$ cat src/rtl/ps2_key_tracker.sv
// PS/2 Set 2 scan-code decoder tracking eight game keys (held levels, press/release ticks).
// Optional prefix timeout enabled by defining PS2_PREFIX_TIMEOUT_EN.
module ps2_key_tracker #(
  parameter int TIMEOUT_CYCLES = 2500000
) (
  input  logic       clk,
  input  logic       reset,
  input  logic       rx_done_tick,
  input  logic [7:0] din,
  output logic [7:0] key_held,
  output logic [7:0] key_press_tick,
  output logic [7:0] key_release_tick,
  output logic       busy
);

  typedef enum logic [1:0] {
    IDLE,
    EXT,
    BRK,
    EXT_BRK
  } state_t;

  state_t     state;
  logic       ext_code;
  logic       key_hit;
  logic [2:0] key_idx;

`ifdef PS2_PREFIX_TIMEOUT_EN
  logic [31:0] timeout_cnt;
`endif

  // Extended keys only match when preceded by E0, so 0x75 alone is treated as unmapped.
  assign ext_code = (state == EXT) || (state == EXT_BRK);

  always_comb begin
    key_hit = 1'b0;
    key_idx = 3'd0;
    if (ext_code) begin
      case (din)
        8'h75: begin key_hit = 1'b1; key_idx = 3'd2; end
        8'h72: begin key_hit = 1'b1; key_idx = 3'd3; end
        default: ;
      endcase
    end else begin
      case (din)
        8'h1D: begin key_hit = 1'b1; key_idx = 3'd0; end
        8'h1B: begin key_hit = 1'b1; key_idx = 3'd1; end
        8'h29: begin key_hit = 1'b1; key_idx = 3'd4; end
        8'h2D: begin key_hit = 1'b1; key_idx = 3'd5; end
        8'h5A: begin key_hit = 1'b1; key_idx = 3'd6; end
        8'h76: begin key_hit = 1'b1; key_idx = 3'd7; end
        default: ;
      endcase
    end
  end

  assign busy = (state != IDLE);

  always_ff @(posedge clk or posedge reset) begin
    if (reset) begin
      state            <= IDLE;
      key_held         <= 8'h00;
      key_press_tick   <= 8'h00;
      key_release_tick <= 8'h00;
`ifdef PS2_PREFIX_TIMEOUT_EN
      timeout_cnt      <= 32'd0;
`endif
    end else begin
      key_press_tick   <= 8'h00;
      key_release_tick <= 8'h00;
      if (rx_done_tick) begin
`ifdef PS2_PREFIX_TIMEOUT_EN
        timeout_cnt <= 32'd0;
`endif
        case (state)
          IDLE: begin
            if (din == 8'hE0) begin
              state <= EXT;
            end else if (din == 8'hF0) begin
              state <= BRK;
            end else if (din == 8'hAA || din == 8'hFC) begin
              key_held <= 8'h00;
            end else if (key_hit) begin
              key_held[key_idx] <= 1'b1;
              // Typematic repeats of an already-held key produce no press tick.
              if (!key_held[key_idx]) key_press_tick[key_idx] <= 1'b1;
            end
          end
          EXT: begin
            if (din == 8'hF0) begin
              state <= EXT_BRK;
            end else if (din != 8'hE0) begin
              state <= IDLE;
              if (key_hit) begin
                key_held[key_idx] <= 1'b1;
                if (!key_held[key_idx]) key_press_tick[key_idx] <= 1'b1;
              end
            end
          end
          BRK, EXT_BRK: begin
            state <= IDLE;
            if (key_hit) begin
              key_held[key_idx]         <= 1'b0;
              key_release_tick[key_idx] <= 1'b1;
            end
          end
          default: state <= IDLE;
        endcase
      end
`ifdef PS2_PREFIX_TIMEOUT_EN
      // A stalled prefix is abandoned silently; only busy reflects it.
      else if (state != IDLE) begin
        if (timeout_cnt == 32'(TIMEOUT_CYCLES - 1)) begin
          state       <= IDLE;
          timeout_cnt <= 32'd0;
        end else begin
          timeout_cnt <= timeout_cnt + 32'd1;
        end
      end
`endif
    end
  end

endmodule

$ cat config.mk
export PLATFORM = asap7
export DESIGN_NAME = ps2_key_tracker
export DESIGN_NICKNAME = d
export VERILOG_FILES = /design/src/rtl/ps2_key_tracker.sv
export SDC_FILE = /design/constraint.sdc
export NUM_CORES = 1
export LEC_CHECK = 0
export BUFFER_PORTS_ARGS = -buffer_cell BUFx2_ASAP7_75t_R
export CORE_MARGIN = 1
export CORE_UTILIZATION = 40
export CORNER = BC
export DETAILED_ROUTE_END_ITERATION = 8
export SLEW_MARGIN = 25
export SYNTH_ARGS = -nofsm -noshare
export SYNTH_HDL_FRONTEND = slang
export SYNTH_SLANG_ARGS = --single-unit
$ cat constraint.sdc
# times in ps, capacitances in fF
create_clock -name clk -period 290 [get_ports clk]
set_clock_uncertainty 20 [all_clocks]
set_input_delay 14.5 -clock clk [delete_from_list [all_inputs] [get_ports clk]]
set_output_delay 14.5 -clock clk [all_outputs]
set_load 1 [all_outputs]
==> results.ini, run 1 <==
[outcome]
status=complete, no violations

[route]
routedWlPerCell_um=1.530
dr.pass1.iters=3
num_vias=1791
final_antenna_net_count=0
drc_errors=0
drtIter0Drc=23
totalWireLength_um=459
via_per_inst=5.970

[cells_and_area]
stdcell_count=300
nets=259
diodes=0
area_growth_pct=24.17
drive_above_1_share_pct=38.62
mostFrequentLayoutCell=BUFx2
final_cell_mix=45 x BUFx2, 37 x INVx1, 26 x DFFASRHQNx1, 26 x TIEHIx1, 18 x AND2x2

[worst_setup_path]
reg2reg_to=key_press_tick[2]
startpoint_type=register
critPathMaxFanout=9
r2r_cells=7
crit_chain=AND3x1 > AND3x1 > OA31x2 > AO211x2 > OA31x2 > AO21x2 > AND3x2
endpoint_kind=register
max_stage_delay_ps=51
crit_required_ps=294
rrSetupSlack_ps=22
crit_slowest_cell=DFFASRHQNx1
path_class=reg -> reg
arrival_ps=271
rr_startpoint=state[0]

[logic_synthesis]
syn_inst=179
synth_seq_cells=26
synth_comb_area_leader=simple AND/OR/NAND/NOR gates
synth_cell_type_count=35
synth-seq-area-share_pct=42.44
synth_xor_area_share_pct=0
mappedNetlistArea_um2=23.23
syn_area_per_cell_um2=0.1298
synthArstFlopShare_pct=100.0
yosysWarnings=1
ys.flop_type=DFFASRHQNx1
synth-compound-area-share_pct=15.82
synthAdderAreaFrac_pct=0
synth-simple-area-share_pct=31.20

[cts]
cts-root-buf=BUFx2
cts_tree=built
cts_inserted_buffers=3
cts_buffer_depth=2
cts-htree-levels=1
insertion_delay_ps=36
cts.sinks=26
clk_pin_slew_ps=31

[sta]
maxSlewViolCount=0
slew_headroom_pct=50.37
max_freq_ghz=3.737
finalHoldViolations=0
rsz0062_at_grt=no
tns_ps=0
fin_hold_ws_ps=1.530
period_share_pct=92.27
min_period_ps=267.6
final.setup.worst_slack_ps=22.41
setup_viol=0
worst_pin_slew_ps=158.8

[place]
dp_cells=290
portBuffers=35
gp_congestion=0.4878
hpwl_um=371.1
pre_cts_ws_ps=27.74

[floorplanning]
coreArea_um2=55.11
die_w_um=9.620
pin_count=36
fp-row-count=27
dieArea_um2=92.54
dieHeight_um=9.620
start_util_pct=42.14

[pwr]
p_int_mw=0.1172
comb_power_share_pct=27.5
power_density_nw_per_um2=6522
seqPwrFrac_pct=44.4
leakage_nw=14.80
irDropWorstVdd_mv=1.894
pwr-share-clk_pct=28.0
p_switching_mw=0.07085
swShare_pct=37.66

[grt]
grt_max_degree=27
grt_pass1_wl_um=752
grt_pass1_vias=1697
overflow=0
grt_use_total_pct=6.505

[worst_hold_path]
min_path_type=in -> reg
min_to=state[1]
hp-start=din[5]
worstHoldPathCells=4

[job]
timing.max_cap.violations=0

## logic make-up (layout without fill, tap and decap cells)
family | count (synthesis) | after routing
other cells | 1 | 26
compound gates | 30 | 30
flops | 26 | 26
buf+inv | 47 | 89
simple gates | 75 | 75
## how the worst max path moves through the flow
| stage | slack (ps) | startpoint | endpoint |
|---|---|---|---|
| floorplan | 35 | state[0] | key_press_tick[0] |
| global placement | 31 | din[6] | key_press_tick[2] |
| detailed placement | 28 | din[6] | key_press_tick[2] |
| CTS | 24 | state[0] | key_press_tick[2] |
| global route | 16 | state[0] | key_press_tick[2] |
| finish | 22 | state[0] | key_press_tick[2] |
## power groups by stage
stage                     Sequential [mW]  Combinational, mW  Clock (mW)
after global placement             0.0863             0.0502           0
after global routing               0.0839             0.0546      0.0563
after CTS                          0.0836             0.0519      0.0534
after detailed placement           0.0863             0.0503           0
final                              0.0836             0.0518      0.0527
after floorplan                    0.0851             0.0393           0
## metal layers
metal  global-route usage (%)  share of wire (%)  routed length (um)  vias to the layer above
M7                          0                  0                   0                        -
M6                          0                  0                   0                        0
M5                      2.668                4.1                  19                        0
M4                      1.642                7.6                  35                       20
M3                      13.69                 51                 232                       89
M2                      13.60                 37                 171                      974
M1                          -                  -                   -                      708
## cell usage after synthesis (all sizes together), types with 3 or more instances
| cell type | number | area (um2) |
|---|---|---|
| BUF | 4 | 0.4228 |
| AND5 | 3 | 0.3499 |
| DFFASRHQN | 26 | 9.856 |
| OAI21 | 6 | 0.6998 |
| OA21 | 4 | 0.4082 |
| AND4 | 9 | 0.9914 |
| OR4 | 3 | 0.3208 |
| NOR2 | 3 | 0.2624 |
| AO21 | 7 | 0.6269 |
| AND3 | 23 | 2.100 |
| AND2 | 18 | 1.575 |
| OR3 | 5 | 0.4811 |
| AO32 | 5 | 0.5978 |
| INV | 43 | 1.983 |
| NAND2 | 9 | 0.8456 |
## registers in the layout, summed over array words and instances, names as in the netlist
register and cells:
key_held 8, key_press_tick 8, state 2, key_release_tick 8
## per-stage QoR
| step | total power [mW] | util (%) | instance area [um2] |
|---|---|---|---|
| floorplan | 0.1244 | - | 24.32 |
| global route | 0.1947 | 52.33 | 28.84 |
| global placement | 0.1365 | 51.01 | 28.11 |
| CTS | 0.1890 | 52.33 | 28.84 |
| detailed placement | 0.1366 | 51.01 | 28.11 |
| finish | 0.1881 | 52.33 | 28.84 |
## critical path: cells and delay by family, from the launching register on
kind | cells | cell delay (ps)
AO/OA/AOI/OAI | 4 | 95
flip-flops | 1 | 51
AND/OR/NAND/NOR | 3 | 88
## area by class of cell
cell class / count / area, um2
Inverter: 43 / 1.983
Tie cell: 26 / 1.137
Sequential cell: 26 / 9.856
Multi-Input combinational cell: 105 / 10.92
Tap cell: 54 / 1.575
Fill cell: 341 / 26.27
Clock buffer: 3 / 0.2187
Timing Repair Buffer: 43 / 3.149
## timing repair
item | 4_1_cts | 5_1_grt
endpoints found under the hold margin | 36 | 0
setup buffers | 0 | 0
gates resized for setup | 0 | 0
hold buffers | 7 | 0
Note: power is estimated with default switching activity, not from simulation.
==> inputs of run 2 (changes only) <==
- BUFFER_PORTS_ARGS: -buffer_cell BUFx2_ASAP7_75t_R -> unset
- DONT_BUFFER_PORTS: unset -> 1
==> run 2 against run 1 <==
  * Die area unchanged
  * Global-route usage up 0.095 points
  * Cell count down 5.3%
  * Count of clock-buffer cells in the layout unchanged
  * Via count down 4.1%
  * Sequential power about the same
  * Critical path depth up 2
==> results.ini, run 2 (same netlist as run 1, synthesis figures left out) <==
[cells_and_area]
nFillCells=299  ; -12%
final_cell_mix=37 x INVx1, 29 x BUFx2, 26 x DFFASRHQNx1, 26 x TIEHIx1, 18 x AND2x2
drive_above_1_share_pct=34.35  ; -4.3 points
reg_top3=key_held (8), key_press_tick (8), key_release_tick (8)
mostFrequentLayoutCell=INVx1
diodes=0  ; unchanged
multiInputGateArea_um2=10.92  ; unchanged
nets=243  ; -6.2%
ff_latch_area_um2=9.856  ; unchanged
area_growth_pct=19.15

[grt]
overflow=0  ; unchanged
grt_max_degree=27  ; unchanged
grt_pass1_wl_um=768  ; +2.1%
grt_use_total_pct=6.601  ; +0.095 points
grt_pass1_vias=1665  ; -1.9%

[cts]
insertion_delay_ps=37  ; about the same
ctsResizeCount=0  ; unchanged
holdBufCountCts=26  ; +19
cts-htree-levels=1  ; unchanged
cts_setup_buffers=0  ; unchanged
cts_tree=built
cts.sinks=26  ; unchanged
clk_pin_slew_ps=32  ; about the same
cts-root-buf=BUFx2
cts_inserted_buffers=3  ; unchanged
cts_buffer_depth=2  ; unchanged

[floorplanning]
dieHeight_um=9.620  ; unchanged
dieArea_um2=92.54  ; unchanged
pin_count=36  ; unchanged
die_w_um=9.620  ; unchanged
start_util_pct=42.14  ; unchanged
fp-row-count=27  ; unchanged
coreArea_um2=55.11  ; unchanged

[place]
hpwl_um=367.5  ; -0.97%
gp_congestion=0.4966  ; +1.8%
portBuffers=0  ; -100%

[route]
routedWlPerCell_um=1.655  ; +8.2%
via_per_inst=6.049  ; +1.3%
m3_length_um=236  ; +1.7%
final_antenna_net_count=0  ; unchanged
wl_m4_um=40  ; +14%
wl_m2_um=175  ; +2.3%
dr.pass1.iters=3  ; unchanged
highest_layer=M5
drtIter0Drc=35  ; +52%
drc_errors=0  ; unchanged
num_vias=1718  ; -4.1%
totalWireLength_um=470  ; +2.4%

[worst_setup_path]
arrival_ps=268  ; -3 ps
r2r_cells=9  ; +2
crit_required_ps=293  ; about the same
rr_startpoint=state[0]
endpoint_kind=register
critPathMaxFanout=6  ; -3
rrSetupSlack_ps=25  ; +3 ps
path_class=reg -> reg
crit_end=key_press_tick[2]
startpoint_type=register
cp-startpoint=state[0]
reg2reg_to=key_press_tick[2]

[pwr]
power_density_nw_per_um2=6623  ; +1.5%
irDropWorstVdd_mv=1.908  ; +0.72%
total_power_mw=0.1833  ; -2.6%
leakage_nw=13.73  ; -7.2%

[sta]
max_freq_ghz=3.778  ; +1.1%
maxSlewViolCount=0  ; unchanged
worst_pin_slew_ps=84.37  ; -74.45 ps
period_share_pct=91.27  ; -1.0 points
tns_ps=0  ; unchanged
setup_viol=0  ; unchanged
finalHoldViolations=0  ; unchanged
slew_headroom_pct=73.63  ; +23 points
rsz0062_at_grt=no
min_period_ps=264.7  ; -2.917 ps

[job]
timing.max_cap.violations=0  ; unchanged

[worst_hold_path]
hp-start=din[7]
min_path_type=in -> reg

[outcome]
status=complete, no violations

==> run 2: changes by cell type in the layout (fill, tap and decap cells not counted) <==
cell   before  now
BUFx2      45   29
==> run 2: worst min path at each step <==
stage	endpoint	slack, ps	depth (start not counted)
floorplan	state[1]	-1	1
global placement	state[1]	-0.7	1
detailed placement	state[1]	-0.3	1
CTS	key_held[5]	0.3	3
global route	state[0]	1	4
finish	state[0]	0.3	4
==> run 2: area by class of cell <==
class	instances	share of cell area [%]
tie	26	4.110
inverter	43	7.165
timing repair buffer	27	7.165
tap	54	5.690
sequential	26	35.62
multi-input combinational	105	39.46
clock buffer	3	0.7903
==> run 2: worst max-delay path, cell delays in order, from the launching register on <==
cell and delay [ps]:
DFFASRHQNx1 47, BUFx3 20, OR3x1 23, INVx2 5, AO32x2 28, OA31x2 23
AO211x2 16, OA31x2 26, AO21x2 21, AND3x2 21
==> run 2: metal layers <==
layer,vias up,global-route usage [%]
M1,676,-
M2,921,13.68
M3,100,14.32
M4,21,1.825
M5,0,2.144
M6,0,0
M7,-,0
==> run 2: metrics by stage <==
stage               area (um2)  setup WS [ps]  instances  hold slack, ps  util [%]
floorplan                24.32          34.95        204          -1.073         -
global placement         25.56          36.82        255         -0.7283     46.38
detailed placement       25.56          32.32        255         -0.3094     46.38
CTS                      27.67          28.08        284          0.2936     50.21
global route             27.67          20.58        284           1.229     50.21
finish                   27.67          25.32        284          0.3456     50.21
==> run 2: power by group <==
part           total [mW]  switching, mW  internal [mW]
registers          0.0837        0.00248         0.0812
clock network      0.0521         0.0378         0.0143
logic              0.0475         0.0275         0.0200
==> inputs of run 3 (changes only) <==
- ABC_AREA: unset -> 1
==> run 3 against run 2 <==
  * The run now ends with negative hold slack unresolved
  * Sequential cell count stayed put
  * First-iteration DRC count is 20% lower
  * Power is 64% higher
  * Core utilization is 2.4 points lower
  * Cell area is 25% higher
  * Routed wire length is 18% higher
  * Cell count is 25% higher
  * Global-route usage is 0.21 points lower
  * Area after synthesis is 29% higher
  * Combinational power grew to 2.9 times the previous value
  * Maximum frequency is 10% higher
==> results.ini, run 3 <==
[outcome]
violations=negative hold slack
status=complete, but fails checks

[cts]
cts.sinks=26  ; unchanged
cts-htree-levels=1  ; unchanged
cts-root-buf=BUFx2
insertion_delay_ps=38  ; about the same
cts_setup_buffers=0  ; unchanged
cts_inserted_buffers=3  ; unchanged
cts_buffer_depth=2  ; unchanged
cts_tree=built
clk_pin_slew_ps=33  ; about the same

[pwr]
irDropWorstVdd_mv=1.422  ; -25%
leakage_nw=17.33  ; +26%
power_density_nw_per_um2=8716  ; +32%

[logic_synthesis]
synth_seq_cells=26  ; unchanged
synth-seq-area-share_pct=32.78  ; -9.7 points
synth_cell_type_count=27  ; -23%
synth.area.top_cells=DFFASRHQNx1 33%, NAND2x1 12%, NOR2x1 9.6%
ys_top_cells_by_count=45 x INVx1, 40 x NAND2x1, 33 x NOR2x1
synth_top_area_cell=DFFASRHQNx1
syn_inst=245  ; +37%
syn_area_per_cell_um2=0.1227  ; -5.4%
mappedNetlistArea_um2=30.06  ; +29%
yosysWarnings=1  ; unchanged
yosysTopAreaCellShare_pct=32.78  ; -9.7 points
ys.flop_type=DFFASRHQNx1
synthArstFlopShare_pct=100.0  ; unchanged
yosys.cell_count.top_type=INVx1

[place]
portBuffers=0  ; unchanged
gp_congestion=0.5279  ; +6.3%
hpwl_um=466  ; +27%
dp_cells=330  ; +29%

[floorplanning]
dieHeight_um=10.67  ; +11%
dieArea_um2=113.8  ; +23%
die_w_um=10.67  ; +11%
coreArea_um2=72.32  ; +31%
start_util_pct=41.57  ; -0.57 points
pin_count=36  ; unchanged
fp-row-count=31  ; +15%

[worst_setup_path]
crit_required_ps=296  ; +3 ps
path_class=reg -> reg
critPathMaxFanout=5  ; -1
endpoint_kind=register
startpoint_type=register
rr_startpoint=state[0]
cpMostUsedCell=NOR2x1
crit_slowest_cell=DFFASRHQNx1
crit_chain=INVx1 > NAND2x2 > NOR2x1 > NOR2x2 > NAND2x1 > NOR2x1 > NOR2x1 > NOR3x1 > NOR2x1
max_stage_delay_ps=60  ; +13 ps
rrSetupSlack_ps=50  ; +24 ps
arrival_ps=246  ; -21 ps
r2r_cells=9  ; unchanged
reg2reg_to=key_held[4]

[cells_and_area]
reg_top3=key_held (8), key_press_tick (8), key_release_tick (8)
drive_above_1_share_pct=19.11  ; -15 points
stdcell_count=355  ; +25%
diodes=0  ; unchanged
nets=306  ; +26%
nFillCells=415  ; +39%
multiInputGateArea_um2=17.07  ; +56%
mostFrequentLayoutCell=INVx1
final_cell_mix=45 x INVx1, 40 x NAND2x1, 33 x NOR2x1
ff_latch_area_um2=9.856  ; unchanged
area_growth_pct=14.99

[sta]
period_share_pct=82.84  ; -8.4 points
worst_pin_slew_ps=86.33  ; +1.955 ps
rsz0062_at_grt=no
min_period_ps=240.2  ; -24.45 ps
tns_ps=0  ; unchanged
fin_hold_ws_ps=-1.681  ; -2.026 ps
setup_viol=0  ; unchanged
maxSlewViolCount=0  ; unchanged
max_freq_ghz=4.163  ; +10%
slew_headroom_pct=73.02  ; -0.61 points
finalHoldViolations=1  ; +1

[grt]
busiest_layer=M2
overflow=0  ; unchanged
grt_max_degree=27  ; unchanged
grt_use_m2_pct=14.00  ; +0.33 points
grtUsagem4_pct=1.587  ; -0.24 points
grt_pass1_vias=1991  ; +20%
grt_pass1_wl_um=929  ; +21%
use_m3_pct=13.69  ; -0.63 points
grt_use_total_pct=6.393  ; -0.21 points

[route]
routedWlPerCell_um=1.558  ; -5.9%
drtIter0Drc=28  ; -20%
final_antenna_net_count=0  ; unchanged
drc_errors=0  ; unchanged
via_per_inst=5.563  ; -8.0%
totalWireLength_um=553  ; +18%
num_vias=1975  ; +15%
dr.pass1.iters=3  ; unchanged

[worst_hold_path]
min_to=key_release_tick[3]
worstHoldPathCells=5  ; +1
min_path_type=in -> reg
hp-start=din[3]

[job]
timing.max_cap.violations=0  ; unchanged

## run 3: cell types whose count changed after synthesis, sizes merged, moves of 6 or more
cell,before,now
AND4,9,2
NOR3,1,7
AND3,23,8
NAND2,9,47
INV,43,55
AOI21,0,20
AND2,18,1
OAI21,6,15
NOR2,3,39
## run 3: cells by family (layout without fill, tap and decap cells)
family	count (synthesis)	count (layout)	share of synthesized area, %
AO/OA/AOI/OAI	47	47	18.14
flip-flops	26	26	32.78
other	1	26	0.1455
buffers and inverters	60	83	10.28
AND/OR/NAND/NOR	111	111	38.65
## run 3: power by group
part / internal, mW / total (mW) / switching (mW)
Sequential: 0.100 / 0.110 / 0.0101
Clock: 0.0143 / 0.0535 / 0.0392
Combinational: 0.0421 / 0.138 / 0.0954
Total: 0.157 / 0.301 / 0.145
## run 3: layout make-up
type	instances	share of cell area, %
Sequential cell	26	28.51
Tap cell	62	5.230
Clock buffer	3	0.6326
Multi-Input combinational cell	158	49.39
Timing Repair Buffer	25	5.399
Tie cell	26	3.290
Inverter	55	7.550
## run 3: what timing repair did
action	CTS	global route
resized for setup	0	0
hold buffers	22	0
hold endpoints to repair	52	0
## run 3: critical path: cells and delay by family (launching register included)
family / cells / cell delay (ps)
buffers and inverters: 1 / 29
and+or+nand+nor: 8 / 119
DFF: 1 / 60
## run 3: how the worst max path moves through the flow
stage	startpoint	end	slack [ps]	cells past startpoint
3_3_place_gp	state[0]	key_held[7]	54	7
6_report	state[0]	key_held[4]	50	9
2_1_floorplan	state[0]	key_held[4]	67	10
4_1_cts	state[0]	key_held[7]	50	7
3_5_place_dp	state[0]	key_held[7]	52	7
5_1_grt	state[0]	key_held[4]	42	9
## run 3: per-stage QoR
stage / hold slack (ps) / power (mW) / util [%] / cell area (um2) / setup slack [ps]
finish: -1.681 / 0.3013 / 47.80 / 34.57 / 49.78
global placement: -3.237 / 0.2460 / 45.28 / 32.75 / 53.57
floorplan: 17.02 / 0.2313 / - / 31.16 / 66.52
detailed placement: -4.002 / 0.2460 / 45.28 / 32.75 / 51.95
global route: 0.7984 / 0.3139 / 47.80 / 34.57 / 41.87
CTS: 0.1052 / 0.3039 / 47.80 / 34.57 / 50.06
## run 3: metal layers
metal  routed length, um  vias up
M1                     -      824
M2                   216     1068
M3                   281       70
M4                    39       13
M5                    16        0
M6                     0        0
M7                     0        -
